### src/rtl/decode_stage.sv
// decode_stage: RV32I decode/issue stage feeding the ALU32 execute block.
//
// Decodes one instruction per inst_valid/inst_ready handshake, reads its
// operands from a 32x32 register file (write-first against the writeback
// port), and hands {ex_op, ex_in0, ex_in1, ex_rd} to the ALU through a
// registered ex_valid/ex_ready slot. A busy bit per register tracks
// in-flight destinations so RAW and WAW hazards stall issue.
//
// Handshake semantics (both ports): a transfer happens on a rising clk edge
// where valid && ready are both high. A producer never waits on ready
// before raising valid, and holds its payload stable until the transfer.
// inst_ready is combinational and may depend on inst.
//
// Ports:
//   clk, rst                  clock, synchronous active-high reset
//   inst_valid/inst_ready     instruction handshake, inst = RV32I word
//   wb_en, wb_rd, wb_data     writeback; always accepted, no backpressure
//   ex_valid/ex_ready         ALU operand handshake
//   ex_in0, ex_in1, ex_op     ALU operands and 4-bit opcode
//   ex_rd                     destination register (0 = no write)
//   illegal                   one-cycle pulse after an unsupported inst is accepted
module decode_stage (
    input  logic        clk,
    input  logic        rst,
    input  logic        inst_valid,
    output logic        inst_ready,
    input  logic [31:0] inst,
    input  logic        wb_en,
    input  logic [4:0]  wb_rd,
    input  logic [31:0] wb_data,
    output logic        ex_valid,
    input  logic        ex_ready,
    output logic [31:0] ex_in0,
    output logic [31:0] ex_in1,
    output logic [3:0]  ex_op,
    output logic [4:0]  ex_rd,
    output logic        illegal
);
    localparam logic [3:0] OP_AND = 4'b0000;
    localparam logic [3:0] OP_OR  = 4'b0001;
    localparam logic [3:0] OP_ADD = 4'b0010;
    localparam logic [3:0] OP_SUB = 4'b0011;
    localparam logic [3:0] OP_SRA = 4'b0100;
    localparam logic [3:0] OP_SRL = 4'b0110;
    localparam logic [3:0] OP_SLL = 4'b0111;
    localparam logic [3:0] OP_LUI = 4'b1000;

    localparam logic [6:0] OPC_OP  = 7'b0110011;
    localparam logic [6:0] OPC_IMM = 7'b0010011;
    localparam logic [6:0] OPC_LUI = 7'b0110111;

    localparam logic [6:0] F7_BASE = 7'b0000000;
    localparam logic [6:0] F7_ALT  = 7'b0100000;

    logic [31:0] regs [32];
    // Bit 0 is never set, so x0 can never cause a stall.
    logic [31:0] busy;

    logic [6:0]  opcode;
    logic [4:0]  rd;
    logic [2:0]  funct3;
    logic [4:0]  rs1;
    logic [4:0]  rs2;
    logic [6:0]  funct7;
    logic [31:0] imm_i;

    assign opcode = inst[6:0];
    assign rd     = inst[11:7];
    assign funct3 = inst[14:12];
    assign rs1    = inst[19:15];
    assign rs2    = inst[24:20];
    assign funct7 = inst[31:25];
    assign imm_i  = {{20{inst[31]}}, inst[31:20]};

    // Write-first reads: a same-cycle writeback to the source wins.
    logic [31:0] rs1_val;
    logic [31:0] rs2_val;
    assign rs1_val = (rs1 == 5'd0) ? 32'd0 :
                     (wb_en && wb_rd == rs1) ? wb_data : regs[rs1];
    assign rs2_val = (rs2 == 5'd0) ? 32'd0 :
                     (wb_en && wb_rd == rs2) ? wb_data : regs[rs2];

    // A register is pending if busy and not being retired this very cycle.
    logic rs1_pend;
    logic rs2_pend;
    logic rd_pend;
    assign rs1_pend = busy[rs1] && !(wb_en && wb_rd == rs1);
    assign rs2_pend = busy[rs2] && !(wb_en && wb_rd == rs2);
    assign rd_pend  = busy[rd]  && !(wb_en && wb_rd == rd);

    logic        legal;
    logic        use_rs1;
    logic        use_rs2;
    logic [3:0]  dec_op;
    logic [31:0] dec_in0;
    logic [31:0] dec_in1;

    always_comb begin
        legal   = 1'b0;
        use_rs1 = 1'b0;
        use_rs2 = 1'b0;
        dec_op  = OP_AND;
        dec_in0 = rs1_val;
        dec_in1 = 32'd0;
        case (opcode)
            OPC_OP: begin
                use_rs1 = 1'b1;
                use_rs2 = 1'b1;
                dec_in1 = rs2_val;
                if (funct7 == F7_BASE && funct3 == 3'b000) begin
                    legal = 1'b1;
                    dec_op = OP_ADD;
                end else if (funct7 == F7_ALT && funct3 == 3'b000) begin
                    legal = 1'b1;
                    dec_op = OP_SUB;
                end else if (funct7 == F7_BASE && funct3 == 3'b111) begin
                    legal = 1'b1;
                    dec_op = OP_AND;
                end else if (funct7 == F7_BASE && funct3 == 3'b110) begin
                    legal = 1'b1;
                    dec_op = OP_OR;
                end
            end
            OPC_IMM: begin
                use_rs1 = 1'b1;
                case (funct3)
                    3'b000: begin legal = 1'b1; dec_op = OP_ADD; dec_in1 = imm_i; end
                    3'b111: begin legal = 1'b1; dec_op = OP_AND; dec_in1 = imm_i; end
                    3'b110: begin legal = 1'b1; dec_op = OP_OR;  dec_in1 = imm_i; end
                    // Only single-bit shifts exist in ALU32; in1 stays 0.
                    3'b001: begin
                        if (funct7 == F7_BASE && rs2 == 5'd1) begin
                            legal = 1'b1;
                            dec_op = OP_SLL;
                        end
                    end
                    3'b101: begin
                        if (funct7 == F7_BASE && rs2 == 5'd1) begin
                            legal = 1'b1;
                            dec_op = OP_SRL;
                        end else if (funct7 == F7_ALT && rs2 == 5'd1) begin
                            legal = 1'b1;
                            dec_op = OP_SRA;
                        end
                    end
                    default: ;
                endcase
            end
            OPC_LUI: begin
                legal   = 1'b1;
                dec_op  = OP_LUI;
                dec_in0 = {12'd0, inst[31:12]};
            end
            default: ;
        endcase
    end

    // Illegal encodings have no operands, so they never stall on hazards.
    logic hazard;
    logic accept;
    assign hazard = legal && ((use_rs1 && rs1_pend) ||
                              (use_rs2 && rs2_pend) || rd_pend);
    assign inst_ready = !hazard && (!ex_valid || ex_ready);
    assign accept     = inst_valid && inst_ready;

    always_ff @(posedge clk) begin
        if (rst) begin
            for (int i = 0; i < 32; i++) begin
                regs[i] <= 32'd0;
            end
            busy     <= 32'd0;
            ex_valid <= 1'b0;
            ex_in0   <= 32'd0;
            ex_in1   <= 32'd0;
            ex_op    <= OP_AND;
            ex_rd    <= 5'd0;
            illegal  <= 1'b0;
        end else begin
            if (wb_en && wb_rd != 5'd0) begin
                regs[wb_rd] <= wb_data;
                busy[wb_rd] <= 1'b0;
            end
            // Later assignment: a same-index set overrides the clear above.
            if (accept && legal && rd != 5'd0) begin
                busy[rd] <= 1'b1;
            end

            if (accept && legal) begin
                ex_valid <= 1'b1;
                ex_in0   <= dec_in0;
                ex_in1   <= dec_in1;
                ex_op    <= dec_op;
                ex_rd    <= rd;
            end else if (ex_ready) begin
                ex_valid <= 1'b0;
            end

            illegal <= accept && !legal;
        end
    end
endmodule

### config.mk
export PLATFORM = asap7
export DESIGN_NAME = decode_stage
export DESIGN_NICKNAME = d
export VERILOG_FILES = /design/src/rtl/decode_stage.sv
export SDC_FILE = /design/constraint.sdc
export NUM_CORES = 2
export LEC_CHECK = 0
export BUFFER_PORTS_ARGS = -buffer_cell BUFx3_ASAP7_75t_R
export CORE_ASPECT_RATIO = 2
export CORE_MARGIN = 1
export CORE_UTILIZATION = 55
export CORNER = WC
export CTS_BUF_LIST = BUFx4_ASAP7_75t_R
export DETAILED_ROUTE_END_ITERATION = 10
export PLACE_DENSITY_LB_ADDON = 0.15
export SLEW_MARGIN = 20
export SYNTH_ARGS = -nofsm -noshare
export SYNTH_HDL_FRONTEND = slang
export SYNTH_SLANG_ARGS = --single-unit
### constraint.sdc
# times in ps, capacitances in fF
create_clock -name clk -period 830 [get_ports clk]
set_clock_uncertainty 5 [all_clocks]
set_input_delay 166 -clock clk [delete_from_list [all_inputs] [get_ports clk]]
set_output_delay 166 -clock clk [all_outputs]
set_load 1 [all_outputs]
# Word-level counts from Yosys, hierarchy flattened
# Memories as Yosys holds them, arrays and structs flattened.
# Index checks and enable logic that the tools add are counted.
[op_classes]
addsub = 0
multipliers = 0
div_mod_pow = 0
n_lt_le_gt_ge = 6
eq_ne = 12
shifts = 0
muxes = 50
bitwise_logic = 3
n_reduce_logical = 42
[ops]
columns = ["op", "n"]
rows = [
  ["32-bit two-way mux", 10],
  ["32-bit one-hot mux with 2 select lines", 1],
  ["32-bit bitwise AND", 1],
  ["32-bit inverter", 1],
  ["32-bit bitwise OR", 1],
  ["32-bit OR reduction", 1],
  ["5-bit by 6-bit less-than comparator with 1-bit output, second input constant", 4],
  ["1-bit two-way mux", 24],
  ["1-bit logical AND", 23],
  ["7-bit by 6-bit == test with 1-bit output, second input constant", 3],
  ["1-bit binary-select mux with 5-bit select", 3],
  ["5-bit == test", 3],
  ["3-bit one-hot mux with 4 select lines", 1],
  ["4-bit one-hot mux with 3 select lines", 1],
  ["1-bit demux with 5-bit select", 2],
  ["5-bit by 1-bit greater-or-equal comparator with 1-bit output, second input constant", 2],
  ["5-bit logical NOT", 2],
  ["5-bit nonzero test", 2],
  ["3-bit == test, second input constant", 3],
  ["3-bit two-way mux", 3],
  ["7-bit by 5-bit == test with 1-bit output, second input constant", 1],
  ["7-bit logical NOT", 1],
  ["1-bit logical NOT", 6],
  ["1-bit one-hot mux with 3 select lines", 2],
  ["other kinds (9)", 12],
]
[totals]
regBits = 107
latch_bits = 0
ramBits = 1024
rom_bits = 0
inputBits = 74
output_inout_bits = 76
elab_cells = 121
mem_count = 1
[memory_table]
columns = ["memory", "depth", "word_bits", "read_ports", "rd_clocked_by_memory_dff", "wr", "line_no", "rtl"]
rows = [
  ["regs", 32, 32, 2, 0, 32, "55", "logic [31:0] regs [32];"],
]

# Depth between registers and ports, before layout
[depth]
word_depth = 14
mapped_depth = 13
mapped_depth_nobuf = 8

# Worst setup path after synthesis
# No wires, ideal clock.
[synth_timing]
kind = "input -> output"
startpoint = "input wb_rd[4]"
endpoint = "output inst_ready"
arrival_time_ps = 652.5
required_ps = 659.0
path_slack_ps = 6.5
cell_stages = 9
cell_sequence = "BUFx2 AO222x2 OR4x1 OA211x2 OA211x2 AO211x2 BUFx2 NAND2x1 OA21x2"
[synth_via]
elab_chain_len = 10
word_cells_on_any_way = 19
[synth_rtl]
columns = ["item", "line_no", "rtl"]
rows = [
  ["start, declared", "29", "input logic [4:0] wb_rd,"],
  ["5-bit == test (on tied branches)", "87, 88", ""],
  ["1-bit logical AND (on tied branches)", "87, 88", ""],
  ["1-bit logical NOT (on tied branches)", "87, 88", ""],
  ["1-bit logical AND (on tied branches)", "87, 88", ""],
  ["1-bit logical AND (on tied branches)", "161, 162", ""],
  ["1-bit logical OR", "161", "assign hazard = legal && ((use_rs1 && rs1_pend) ||"],
  ["1-bit logical OR (*)", "162", "(use_rs2 && rs2_pend) || rd_pend);"],
  ["1-bit logical AND (*)", "161", ""],
  ["1-bit logical NOT (*)", "163", "assign inst_ready = !hazard && (!ex_valid || ex_ready);"],
  ["1-bit logical AND (*)", "163", ""],
  ["end, declared", "26", "output logic inst_ready,"],
]
# Mark *: on every way between the ends. The rest lies on a longest branch, timed or not.

# Worst setup path after layout
[layout_timing]
startpoint = "register busy[20]"
endpoint = "output inst_ready"
[layout_via]
elab_chain_len = 9
word_cells_on_any_way = 16
[layout_rtl]
columns = ["item", "line_no", "rtl"]
rows = [
  ["start, declared", "57", "logic [31:0] busy;"],
  ["start signal, assigned", "171", "busy <= 32'd0;"],
  ["start signal, assigned by index", "181", "busy[wb_rd] <= 1'b0;"],
  ["start signal, assigned by index", "185", "busy[rd] <= 1'b1;"],
  ["1-bit binary-select mux with 5-bit select (on tied branches)", "87, 88", ""],
  ["1-bit two-way mux (on tied branches)", "87, 88", ""],
  ["1-bit logical AND (on tied branches)", "87, 88", ""],
  ["1-bit logical AND (on tied branches)", "161, 162", ""],
  ["1-bit logical OR", "161", ""],
  ["1-bit logical OR (*)", "162", ""],
  ["1-bit logical AND (*)", "161", ""],
  ["1-bit logical NOT (*)", "163", ""],
  ["1-bit logical AND (*)", "163", ""],
]
# Mark *: on every way between the ends. The rest lies on a longest branch, timed or not. The select of a mux whose other input is x is not followed.

==> run metrics <==
Max-cap violations=0; CTS Sinks=1098; number of global-route vias before repair=67400; M4 wire len=5.75 mm; largest net degree at the start of global routing=86; worst r2r src=busy[20]; Post-Syn Area=959 um2; hold violation count in the final report=0; Mapped Nets=8281; fin cells=8100; First DRT Iteration DRCs=2539; Starting Density=55.3%; Die X=31.5 um; overall routed net length=35.1 mm; P per Cell Area=2770 mW/mm2; outcome=finished, violations left; HP Class=input port to flip-flop; Synth async-reset ratio=0%; Worst R2R Setup Slack=147 ps; Syn Inst Count=8207; Yosys top cell area share=33.4%; Remaining Overflow, GRT=0; I/O Buffers=149; full die area=0.00193 mm2; Worst setup SP type=flip-flop; post-synthesis average cell area=0.117 um2; post-synth top area cell=DFFHQNx1; most used cell, CP=OA211x2; Root Buffer=BUFx4; RSZ-0062 raised after global routing=yes; sequential share of power=47.9%; share of cells above drive strength 1=32.2%; Setup CP Type=flip-flop to output pin; IR drop worst, VDD=1190 uV; violated checks=negative setup slack; WP buf/inv=1; most frequent cell after synthesis=BUFx2; NumNets Final=7510; Ant. Diodes=0; Worst-path clk slew=30 ps; HPWL after DPL=22.4 mm; prevailing post-synth register cell=DFFHQNx1; Worst-Margin Slew=278 ps; fin crit share=104%; M3 routed WL=17.5 mm; CTS H-tree lvls=4; Comb pwr share=16.6%; count of pins over their slew limit=0; Inst Count DP=7775; final core utilization=54.7%; critical path endpoint=inst_ready; M2 wire length=9.26 mm; Synthesis Warnings=1; CTS tree=done; Crit. End Element=output pin; Worst Path Max Fanout=2; Worst Path Required=659 ps; core area=0.00174 mm2; cts bufs inserted=185; register area share after synthesis=33.4%; Netlist cell types=41; slowest CP cell=DFFHQNx1; Total Routing Usage GR=20.8%; DRC=0; relative slew slack=13.0%; Site Rows=218; Detailed Routing Iterations Pass 1=6; Clock Path Buffers=4; P_sw=736 uW; via/cell ratio=9.97; total power=2630 uW; antenna viol nets, final=0; gp weighted congestion=0.669; Max stage delay on crit path=109 ps; crit path DAT=690 ps; cell family with most CP delay=compound AO/OA/AOI/OAI gates; Cell Int Power=1880 uW; Sw Ratio=28.0%; hold_sp=ex_ready; # setup viols final=1; worst reg2reg path endpoint=ex_in1[0]; largest cells by area after synthesis=DFFHQNx1, OA211x2, BUFx2; Avg WL per Cell=4.33 um; Lkg Pwr=11.8 uW; post-layout min period=861 ps; CP startpoint=busy[20]; first-pass GRT wire length=47.1 mm; #FFs+latches synth=1098; critical path depth=9; via count=80700; most frequent cells after synthesis=BUFx2, DFFHQNx1, OA211x2; fill cell count=9496; R2R depth=11; clock power share=35.5%; IO Count=150; worst setup margin=-31.3 ps; Die Y=61.1 um; Skew-Pair Late Insertion Delay=215 ps; Area Growth Syn to Fin=-1.14%; Max Fclk=1160 MHz; worst path cell trace=NOR2x1 > AO21x1 > AO222x2 > OA211x2 > OA211x2 > AO211x2 > NAND2x2 > OA21x2 > BUFx3
==> area by class of cell <==
class	instances	area (um2)	share of cell area [%]
clock inverters	29	1.69	0.178
repair buffers	557	54.5	5.75
inverters	938	41.4	4.36
well taps	546	15.9	1.68
flip-flops and latches	1098	320	33.8
clock buffers	276	28.2	2.97
multi-input cells	4656	487	51.3
==> per-layer routing <==
metal	global-route usage [%]	part of all wire, %
M2	39.6	26
M3	44.7	50
M4	7.50	16
M5	8.76	6.7
M6	0.105	0.14
M7	0.918	0.51
==> flip-flops by register name (all words and copies together), names as in the netlist <==
signal	flops
ex_valid	1
illegal	1
ex_op	4
busy	31
ex_rd	5
ex_in1	32
ex_in0	32
regs	992
==> through the flow <==
stage / setup TNS [ps] / cell area (um2) / worst slack [ps] / hold slack [ps]
after CTS: -33.2 / 945 / -33.2 / 6.78
final: -31.3 / 949 / -31.3 / 20.8
after floorplan: 0 / 959 / 6.47 / 77.6
after detailed placement: 0 / 915 / 28.9 / 82.2
after global routing: -50.3 / 949 / -50.3 / 5.87
after global placement: 0 / 913 / 29.4 / 81.2
==> power by group through the flow <==
stage | Combinational, uW | Sequential, uW | Clock, uW
5_1_grt | 439 | 1260 | 968
4_1_cts | 418 | 1260 | 923
6_report | 436 | 1260 | 935
2_1_floorplan | 323 | 1300 | 0
3_5_place_dp | 417 | 1310 | 0
3_3_place_gp | 415 | 1310 | 0
==> cells by family after synthesis <==
logic type / Yosys count / synth area share [%]
buffers and inverters: 2453 / 15.9
flip-flops: 1098 / 33.4
AND/OR/NAND/NOR: 1894 / 17.5
AO/OA/AOI/OAI: 2752 / 33.0
XOR/XNOR: 10 / 0.167
==> how the worst min path moves through the flow <==
stage,to,slack (ps),cells after the start
after floorplan,ex_in0[21],78,1
after detailed placement,ex_in0[24],82,1
final,ex_valid,21,4
after global placement,ex_in0[21],81,1
after CTS,ex_valid,7,4
after global routing,ex_valid,6,4
==> placed cells by master, fill, tap and decap left out, drive strengths merged, types with 7 or more instances in the layout <==
cell type  synthesis  routed
OR3              295     295
AO21             423     423
OR2                9       9
INV              938     967
OAI21            101     101
AND2             241     241
OA21             192     192
AND3             163     163
OR5               15      15
OAI22             21      21
AND4              13      13
OA33              14      14
BUF             1515     833
AO33               7       7
AOI21             27      27
AO32             476     476
DFFHQN          1098    1098
AO221             48      48
XOR2               8       8
NOR2             122     122
AOI211             7       7
AO222             13      13
AND5               7       7
OA211           1052    1052
OA22              15      15
AOI22             80      80
OR4               90      90
AO22             271     271
NAND2            937     937
==> worst register-to-register path, stage by stage (launching register included) <==
cell	delay, ps
DFFHQNx1	109
NOR2x1	29
AO21x1	36
AO222x2	65
OA211x2	49
OA211x2	59
BUFx2	39
AOI211x1	44
BUFx2	78
NAND2x1	37
BUFx2	58
OA211x2	59
==> what timing repair did <==
item | in CTS | in global routing
endpoints found under the hold margin | 9 | 0
hold buffers | 2 | 0
endpoints found under the setup margin | 1 | 1
gates resized for setup | 3 | 0
setup buffers | 5 | 0
pin swaps | 6 | 0
No activity file was read; power rests on OpenSTA's default activity.
